File: src/rtl/bch_pkg.sv
// Shared constants, GF(2^M) types and arithmetic helpers for the BCH(N,K) t=2 decoder.
package bch_pkg;

    localparam int N    = 15;
    localparam int K    = 7;
    localparam int M    = 4;
    localparam int DROP = 0;
    localparam int W    = N - DROP;
    localparam int V    = K - DROP;
    localparam int Q    = (1 << M) - 1;

    localparam logic [M:0]   PRIM_POLY = 5'b10011;
    localparam logic [N-K:0] GEN_POLY  = 9'b111010001;

    typedef logic [M-1:0] gf_t;

    typedef enum logic [2:0] {IDLE, SYND, SOLVE, CHIEN, DONE} dec_state_t;

    // Shift/xor multiply, reducing by the primitive polynomial at each shift.
    function automatic gf_t gf_mul(input gf_t a, input gf_t b);
        gf_t acc;
        gf_t x;
        acc = '0;
        x   = a;
        for (int i = 0; i < M; i++) begin
            if (b[i]) acc = acc ^ x;
            x = x[M-1] ? ((x << 1) ^ PRIM_POLY[M-1:0]) : (x << 1);
        end
        return acc;
    endfunction

    // alpha^e, exponent taken modulo the multiplicative group order.
    function automatic gf_t gf_pow(input int e);
        gf_t r;
        r = gf_t'(1);
        for (int i = 0; i < Q; i++) begin
            if (i < (e % Q)) r = gf_mul(r, gf_t'(2));
        end
        return r;
    endfunction

    localparam gf_t ALPHA1 = gf_pow(1);
    localparam gf_t ALPHA2 = gf_pow(2);
    localparam gf_t ALPHA3 = gf_pow(3);

    // Chien starts at position W-1, i.e. evaluates sigma at alpha^-(W-1).
    localparam gf_t CHIEN_INIT1 = gf_pow((Q - ((W - 1) % Q)) % Q);
    localparam gf_t CHIEN_INIT2 = gf_pow((Q - ((2 * (W - 1)) % Q)) % Q);

    // Multiplicative inverses in GF(16) with x^4+x+1; entry 0 is a don't-care.
    localparam gf_t GF_INV [0:(1 << M) - 1] = '{
        4'h0, 4'h1, 4'h9, 4'hE, 4'hD, 4'hB, 4'h7, 4'h6,
        4'hF, 4'h2, 4'hC, 4'h5, 4'hA, 4'h4, 4'h3, 4'h8
    };

endpackage

File: src/rtl/bch_chien_search.sv
// Chien search engine: steps sigma(alpha^-p) from p=W-1 down to 0 and counts roots.
module bch_chien_search
    import bch_pkg::*;
(
    input  logic       clk,
    input  logic       reset,
    input  logic       load,
    input  logic       step,
    input  gf_t        sig1,
    input  gf_t        sig2,
    output logic       hit,
    output logic [1:0] root_count
);

    gf_t t1;
    gf_t t2;

    assign hit = ((gf_t'(1) ^ t1 ^ t2) == '0);

    // Term registers: preload at the first position, then advance one position per step.
    always_ff @(posedge clk or posedge reset) begin
        if (reset) begin
            t1         <= '0;
            t2         <= '0;
            root_count <= '0;
        end else if (load) begin
            t1         <= gf_mul(sig1, CHIEN_INIT1);
            t2         <= gf_mul(sig2, CHIEN_INIT2);
            root_count <= '0;
        end else if (step) begin
            t1         <= gf_mul(t1, ALPHA1);
            t2         <= gf_mul(t2, ALPHA2);
            root_count <= root_count + {1'b0, hit};
        end
    end

endmodule

File: src/rtl/serial_bch_decoder.sv
// Serial t=2 BCH decoder: bit-serial syndromes, single-cycle locator solve,
// Chien search with in-place correction of the working register.
// Optional build macro BCH_DEC_EARLY_EXIT_EN: zero-syndrome words skip the
// Chien search and report straight from SOLVE.
module serial_bch_decoder
    import bch_pkg::*;
(
    input  logic         clk,
    input  logic         reset,
    input  logic         en,
    input  logic         kick_off,
    input  logic [W-1:0] codeword_in,
    output logic [V-1:0] data_out,
    output logic         busy,
    output logic         output_valid,
    output logic [1:0]   err_count,
    output logic         uncorrectable
);

    localparam int CW = $clog2(W);
    localparam logic [CW-1:0] CNT_TOP = CW'(W - 1);

    dec_state_t    state;
    dec_state_t    state_next;
    logic [W-1:0]  work;
    logic [V-1:0]  raw_msg;
    logic [CW-1:0] cnt;
    gf_t           s1;
    gf_t           s3;
    gf_t           s1_cube;
    gf_t           sig1;
    gf_t           sig2;
    logic [1:0]    deg_c;
    logic [1:0]    deg_r;
    logic          unc_c;
    logic          unc_r;
    logic          early_exit;
    logic          hit;
    logic [1:0]    root_count;
    logic [1:0]    final_count;
    logic [W-1:0]  flip_mask;
    logic [W-1:0]  work_flip;
    logic          bad_word;
    logic          chien_load;
    logic          chien_step;

`ifdef BCH_DEC_EARLY_EXIT_EN
    assign early_exit = (s1 == '0) && (s3 == '0);
`else
    assign early_exit = 1'b0;
`endif

    assign s1_cube     = gf_mul(gf_mul(s1, s1), s1);
    assign flip_mask   = {{(W-1){1'b0}}, hit} << cnt;
    assign work_flip   = work ^ flip_mask;
    assign final_count = root_count + {1'b0, hit};
    assign bad_word    = unc_r || (final_count != deg_r);
    assign chien_load  = en && (state == SOLVE) && !kick_off;
    assign chien_step  = en && (state == CHIEN) && !kick_off;

    // State register.
    always_ff @(posedge clk or posedge reset) begin
        if (reset) state <= IDLE;
        else if (en) state <= state_next;
    end

    // Next-state: kick_off restarts from any state, otherwise walk the decode phases.
    always_comb begin
        state_next = state;
        if (kick_off) begin
            state_next = SYND;
        end else begin
            case (state)
                SYND:    if (cnt == '0) state_next = SOLVE;
                SOLVE:   state_next = early_exit ? DONE : CHIEN;
                CHIEN:   if (cnt == '0) state_next = DONE;
                DONE:    state_next = IDLE;
                default: state_next = IDLE;
            endcase
        end
    end

    // Status outputs decoded from state.
    always_comb begin
        busy         = 1'b0;
        output_valid = 1'b0;
        case (state)
            SYND, SOLVE, CHIEN: busy = 1'b1;
            DONE:               output_valid = 1'b1;
            default:            ;
        endcase
    end

    // Direct t=2 solve of sigma(x) = 1 + sig1*x + sig2*x^2 from S1/S3.
    always_comb begin
        sig1  = '0;
        sig2  = '0;
        deg_c = 2'd0;
        unc_c = 1'b0;
        if (s1 == '0) begin
            unc_c = (s3 != '0);
        end else begin
            sig1 = s1;
            if (s3 != s1_cube) begin
                sig2  = gf_mul(s3 ^ s1_cube, GF_INV[s1]);
                deg_c = 2'd2;
            end else begin
                deg_c = 2'd1;
            end
        end
    end

    // Datapath: capture, syndromes, solve results, in-place correction and result latch.
    always_ff @(posedge clk or posedge reset) begin
        if (reset) begin
            work          <= '0;
            raw_msg       <= '0;
            cnt           <= '0;
            s1            <= '0;
            s3            <= '0;
            deg_r         <= '0;
            unc_r         <= 1'b0;
            data_out      <= '0;
            err_count     <= '0;
            uncorrectable <= 1'b0;
        end else if (en) begin
            if (kick_off) begin
                work          <= codeword_in;
                raw_msg       <= codeword_in[W-1 -: V];
                cnt           <= CNT_TOP;
                s1            <= '0;
                s3            <= '0;
                err_count     <= '0;
                uncorrectable <= 1'b0;
            end else begin
                case (state)
                    SYND: begin
                        s1 <= gf_mul(s1, ALPHA1) ^ {{(M-1){1'b0}}, work[cnt]};
                        s3 <= gf_mul(s3, ALPHA3) ^ {{(M-1){1'b0}}, work[cnt]};
                        if (cnt != '0) cnt <= cnt - CW'(1);
                    end
                    SOLVE: begin
                        cnt   <= CNT_TOP;
                        deg_r <= deg_c;
                        unc_r <= unc_c;
                        if (early_exit) begin
                            data_out      <= work[W-1 -: V];
                            err_count     <= '0;
                            uncorrectable <= 1'b0;
                        end
                    end
                    CHIEN: begin
                        work <= work_flip;
                        if (cnt != '0) begin
                            cnt <= cnt - CW'(1);
                        end else if (bad_word) begin
                            data_out      <= raw_msg;
                            err_count     <= '0;
                            uncorrectable <= 1'b1;
                        end else begin
                            data_out      <= work_flip[W-1 -: V];
                            err_count     <= final_count;
                            uncorrectable <= 1'b0;
                        end
                    end
                    default: ;
                endcase
            end
        end
    end

    bch_chien_search u_chien (
        .clk        (clk),
        .reset      (reset),
        .load       (chien_load),
        .step       (chien_step),
        .sig1       (sig1),
        .sig2       (sig2),
        .hit        (hit),
        .root_count (root_count)
    );

endmodule

File: config.mk
export PLATFORM = ihp-sg13g2
export DESIGN_NAME = serial_bch_decoder
export DESIGN_NICKNAME = d
export VERILOG_FILES = /design/src/rtl/bch_pkg.sv /design/src/rtl/bch_chien_search.sv /design/src/rtl/serial_bch_decoder.sv
export SDC_FILE = /design/constraint.sdc
export NUM_CORES = 1
export LEC_CHECK = 0
export BUFFER_PORTS_ARGS = -buffer_cell sg13g2_buf_2
export CAP_MARGIN = 20
export CORE_MARGIN = 22
export CORE_UTILIZATION = 30
export DETAILED_ROUTE_END_ITERATION = 10
export HOLD_SLACK_MARGIN = 0.03
export MAX_ROUTING_LAYER = Metal4
export SLEW_MARGIN = 20
export SYNTH_ARGS = -nofsm -noshare
export SYNTH_HDL_FRONTEND = slang
export SYNTH_SLANG_ARGS = --single-unit
File: constraint.sdc
create_clock -name clk -period 1.71 [get_ports clk]
set_input_delay 0 -clock clk [delete_from_list [all_inputs] [get_ports clk]]
set_output_delay 0 -clock clk [all_outputs]
set_load 0.02 [all_outputs]
==> impl_metrics.py, run 1 <==
metrics = {
    "yosys": {
        "synth.avg_cell_area_um2": 13.7,
        "synth-xor-area-share_pct": 6.15,
        "synthSimpleGateAreaFrac_pct": 23.9,
        "seq_area_frac_synth_pct": 34.6,
        "synth.distinct_cells": 32,
        "syn-num-nets": 639,
        "synthCells": 620,
        "yosysWarnings": 1,
        "synth_comb_area_leader": "simple AND/OR/NAND/NOR gates",
        "synth.mux.area_fraction_pct": 7.13,
        "synth_compound_area_share_pct": 20.3,
        "synthFlopType": "dfrbpq_1",
        "ys_ff_latch": 60,
        "syn_area_mm2": 0.00850,
    },
    "clock_tree": {
        "cts_made_buffers": 17,
        "cts_tree": "done",
        "cts-root-buf": "buf_8",
        "clk_latency_ns": 0.29,
        "h-tree-depth": 4,
        "clk_pin_slew_ns": 0.03,
        "clockBufferDepth": 2,
        "clock_sinks": 60,
    },
    "detailed_routing": {
        "wl_per_cell_um": 25.3,
        "vias": 4712,
        "ant_nets": 0,
        "viasPerCell": 6.48,
        "drcViolationCount": 0,
        "wirelength_um": 18400,
        "first_pass_iters": 4,
        "drt_iter0_drc": 293,
    },
    "layout": {
        "final_common_cell": "buf_1",
        "final_layout_size_suffix_gt1_share_pct": 8.80,
        "diodes": 0,
        "fin_nets": 744,
        "area_growth_pct": 18.4,
        "final_cell_mix": "86 x buf_1, 82 x o21ai_1, 65 x nor2_1",
    },
    "setup_path": {
        "r2r-start": "u_chien.t2[3]",
        "arrival_ns": 1.75,
        "critical_path_buf_inv_count": 1,
        "critPathMostFrequentCell": "mux2_1",
        "worstSetupStartpointType": "register",
        "cp_slowest_stage_delay_ns": 0.22,
        "cpMaxStageDelayCell": "dfrbpq_1",
        "critPathRequiredTime_ns": 1.88,
        "path_cells": "xor2_1, nor4_2, buf_1, nand3b_1, o21ai_1, a22oi_1, nor2_2, mux2_1, mux2_1",
        "crit_fanout": 5,
        "startpoint": "u_chien.t2[3]",
        "path_class": "register to register",
        "endpoint_kind": "register",
        "crit_family": "simple AND/OR/NAND/NOR gates",
    },
    "timing": {
        "finalCritPeriodShare_pct": 92.2,
        "drv_fanout": 1,
        "grt_setup_unrepaired": "no",
        "slew_headroom_pct": 86.9,
        "worstMarginPinSlew_ns": 0.328,
        "fin_skew_ns": 0.00577,
        "fmax_ghz": 0.635,
        "hold_viol": 0,
        "holdWs_ns": 0.0598,
        "final-setup-viol-count": 0,
        "period_minus_slack_ns": 1.58,
        "setup_tns_ns": 0,
        "slew_violations": 0,
    },
    "status": {
        "outcome": "finished, violations left",
        "violations": "fanout limit",
    },
    "grt": {
        "first_global_vias": 4825,
        "grt_remaining_overflow": 0,
        "antenna_found_initial": 0,
        "track_usage_pct": 7.73,
        "grt_max_degree": 17,
        "grt_pass1_wl_um": 29600,
    },
    "die": {
        "rows": 44,
        "die-height_um": 212,
        "core_mm2": 0.0279,
        "ioPinCount": 31,
        "nWellTaps": 0,
        "dieWidth_um": 212,
        "initial_utilization_pct": 30.4,
        "dieArea_mm2": 0.0451,
    },
    "min_path": {
        "min_from": "kick_off",
        "hp-class": "input port to register",
    },
    "placed_design": {
        "numPortBuffers": 30,
        "post-dp-hpwl_um": 14100,
        "gp_congestion": 0.586,
    },
    "pwr": {
        "ir_worst_vdd_v": 0.00792,
        "power_density_mw_per_mm2": 636,
        "finalPower_uw": 6400,
        "leakagePower_uw": 1.17,
    },
    "run": {
        "maxCapViolations": 0,
    },
}
==> sequential cells by signal (all words and copies together) (netlist names) <==
name and flops:
s1 4, deg_r 2, u_chien.t2 4, data_out 7
state 3, cnt 4, u_chien.root_count 2, work 15
unc_r 1, uncorrectable 1, u_chien.t1 4, err_count 2
s3 4, raw_msg 7
==> stage by stage <==
step                setup slack [ns]  std cells  area [um2]  utilization (%)
detailed placement             0.101        687        8990             32.2
global placement               0.109        687        8990             32.2
global route                 0.00762        727       10100             36.0
CTS                           0.0989        725       10000             35.9
floorplan                      0.279        620        8500                -
finish                         0.134        727       10100             36.0
==> final timing paths <==
path,end,slack [ns],cells after the start
max,data_out[6],0.13,9
max reg2reg,data_out[6],0.13,9
min,state[1],0.06,4
max in group asynchronous,u_chien.t1[2],0.79,5
min in group asynchronous,raw_msg[3],0.41,3
min reg2reg,err_count[1],0.28,2
==> tightest hold or removal path, delay by kind of cell <==
family / cells / cell delay (ns)
buf+inv: 1 / 0.11
simple gates: 2 / 0.14
compound gates: 1 / 0.06
==> metal layers <==
metal	vias to the layer above	global-route usage (%)	wire length, um
Metal5	-	-	0
Metal3	123	9.07	8360
Metal1	2403	-	-
Metal2	2186	13.7	9410
Metal4	0	0.00989	593
==> cells by family (layout without fill, tap and decap cells) <==
logic type,count (synthesis),in the layout
AND/OR/NAND/NOR,239,239
AO/OA/AOI/OAI,173,173
buffers and inverters,83,190
flip-flops,60,60
XOR/XNOR,36,36
multiplexers,29,29
==> Yosys cell counts (17+ instances only) <==
master    instances  share of area [%]
inv_1            24                1.5
dfrbpq_1         60                 35
nor3_1           17                1.8
a21oi_1          46                4.9
nand2_1          51                4.4
xnor2_1          19                3.2
mux2_1           25                5.3
xor2_1           17                2.9
nand3_1          23                2.5
buf_1            35                3.0
nor2b_1          19                2.0
a22oi_1          21                2.7
and2_1           17                1.8
nor2_1           67                5.7
o21ai_1          82                8.8
==> layout make-up <==
class / instances / area, um2
Sequential cell: 60 / 2940
Multi-Input combinational cell: 477 / 4890
Timing Repair Buffer: 145 / 1330
Clock buffer: 17 / 749
Clock inverter: 4 / 21.8
Fill cell: 1828 / 17900
Inverter: 24 / 131
==> report_power, final <==
part / switching [uW] / internal [uW]
clock network: 534 / 1400
registers: 131 / 2100
logic: 1290 / 937
==> what timing repair did <==
item	4_1_cts	5_1_grt
hold buffers	17	0
setup buffers	0	2
gates resized for setup	0	2
hold endpoints to repair	28	0
setup endpoints to repair	0	6
(Power assumes the default switching activity.)
==> run 2: changes to the inputs <==
Settings changed: CORE_UTILIZATION 30 to 45.
==> impl_metrics.py, run 2 (synthesized netlist as in run 1, its figures left out) <==
metrics = {
    "timing": {
        "grt_setup_unrepaired": "no",
        "hold_viol": 0,
        "finalCritPeriodShare_pct": 92.6,
        "slew_headroom_pct": 81.8,
        "fin_skew_ns": 0.00472,
        "worstMarginPinSlew_ns": 0.457,
        "setup_tns_ns": 0,
        "final-setup-viol-count": 0,
        "fmax_ghz": 0.632,
        "finalWorstSetupSlack_ns": 0.127,
        "slew_violations": 0,
        "period_minus_slack_ns": 1.58,
        "holdWs_ns": 0.229,
        "drv_fanout": 1,
    },
    "die": {
        "initial_utilization_pct": 45.5,
        "ioPinCount": 31,
        "core_mm2": 0.0187,
        "rows": 36,
        "dieWidth_um": 181,
        "die-height_um": 181,
        "dieArea_mm2": 0.0329,
        "nWellTaps": 0,
    },
    "grt": {
        "grt_pass1_wl_um": 29100,
        "first_global_vias": 4730,
        "track_usage_pct": 10.4,
        "antenna_found_initial": 0,
        "grt_max_degree": 17,
        "grt_remaining_overflow": 0,
    },
    "pwr": {
        "pwr-share-comb_pct": 39.5,
        "switching_power_uw": 1800,
        "p_seq_share_pct": 40.3,
        "ir_worst_vdd_v": 0.00998,
        "power_density_mw_per_mm2": 574,
        "swShare_pct": 32.6,
        "clkPwrFrac_pct": 20.2,
        "p_int_uw": 3730,
        "leakagePower_uw": 0.613,
    },
    "run": {
        "maxCapViolations": 0,
    },
    "layout": {
        "fin_nets": 737,
        "stdcell_count": 720,
        "largest_reg_flops": 15,
        "final_layout_size_suffix_gt1_share_pct": 8.75,
        "largestRegisters": "work x15, data_out x7, raw_msg x7",
        "final_common_cell": "o21ai_1",
        "area_growth_pct": 13.3,
        "top_register": "work",
        "final_cell_mix": "82 x o21ai_1, 77 x buf_1, 67 x nor2_1",
        "diodes": 0,
    },
    "status": {
        "outcome": "finished, violations left",
        "violations": "fanout limit",
    },
    "detailed_routing": {
        "wirelength_um": 18000,
        "ant_nets": 0,
        "wl_per_cell_um": 25.0,
        "vias": 4731,
        "drcViolationCount": 0,
        "first_pass_iters": 5,
        "viasPerCell": 6.57,
        "drt_iter0_drc": 287,
    },
    "setup_path": {
        "worstSetupStartpointType": "register",
        "crit_fanout": 8,
        "endpoint_kind": "register",
        "arrival_ns": 1.80,
        "critPathRequiredTime_ns": 1.92,
        "path_class": "register to register",
    },
    "clock_tree": {
        "clk_latency_ns": 0.33,
        "h-tree-depth": 4,
        "cts_tree": "done",
        "cts_made_buffers": 17,
        "cts-root-buf": "buf_4",
        "clock_sinks": 60,
        "clk_pin_slew_ns": 0.03,
        "clockBufferDepth": 2,
    },
    "placed_design": {
        "post-dp-hpwl_um": 13800,
        "dpl_worst_slack_ns": 0.0670,
        "numPortBuffers": 30,
        "dp.cells": 679,
        "gp_congestion": 0.594,
    },
    "min_path": {
        "hp-class": "input port to register",
    },
}
## run 2: changes by cell type in the layout (fill, tap and decap cells not counted)
cell | before | now
buf_8 | 4 | 17
buf_4 | 0 | 2
buf_2 | 39 | 41
nor2_2 | 3 | 1
buf_16 | 16 | 0
buf_1 | 86 | 77
dlygate4sd3_1 | 17 | 18
nor2_1 | 65 | 67
## run 2: final timing paths
| kind | from | to | slack [ns] | depth (start not counted) |
|---|---|---|---|---|
| hold reg to reg | err_count[0] | err_count[0] | 0.29 | 2 |
| setup / recovery | u_chien.t2[2] | data_out[6] | 0.13 | 9 |
| min in group asynchronous | reset | uncorrectable | 0.36 | 3 |
| hold / removal | codeword_in[7] | work[7] | 0.23 | 4 |
| max in group asynchronous | reset | cnt[2] | 0.83 | 5 |
| setup reg to reg | u_chien.t2[2] | data_out[6] | 0.13 | 9 |
## run 2: area by class of cell
class                      count  area (um2)
clock buffer                  17         392
fill                        1107        9050
clock inverter                 4        21.8
inverter                      24         131
multi-input combinational    477        4890
timing repair buffer         138        1260
sequential                    60        2940
## run 2: per-stage QoR
| stage | util, % | power (uW) | cell area, um2 |
|---|---|---|---|
| 5_1_grt | 51.6 | 5840 | 9630 |
| 6_report | 51.6 | 5530 | 9630 |
| 4_1_cts | 51.5 | 5510 | 9620 |
| 3_3_place_gp | 47.6 | 4330 | 8900 |
| 2_1_floorplan | - | 3860 | 8500 |
| 3_5_place_dp | 47.6 | 4360 | 8900 |
## run 2: power by group through the flow
stage | clock [uW] | sequential [uW] | combinational (uW)
after floorplan | 0 | 2160 | 1690
after global placement | 0 | 2240 | 2090
after detailed placement | 0 | 2250 | 2110
after CTS | 1140 | 2230 | 2150
after global routing | 1190 | 2240 | 2400
final | 1120 | 2230 | 2190
## run 2: routing by layer
metal   vias up  routed length [um]  track usage (%)
Metal5        -                   0                -
Metal4        0                 850                0
Metal3      161                7970             11.9
Metal2     2183                9210             18.7
Metal1     2387                   -                -
## run 2: timing repair
item                                    CTS  global route
gates resized for setup                   0             2
pin swaps                                 1             2
endpoints found under the setup margin    1            11
setup buffers                             1             1
hold buffers                             18             0
hold endpoints to repair                 29             0
## run 2: critical path, stage by stage, from the launching register on
cell      delay, ns
dfrbpq_1       0.21
xor2_1         0.12
nor4_2         0.23
buf_2          0.19
nand3_1        0.10
buf_4          0.11
nor2_1         0.15
xor2_1         0.12
mux2_1         0.13
mux2_1         0.11
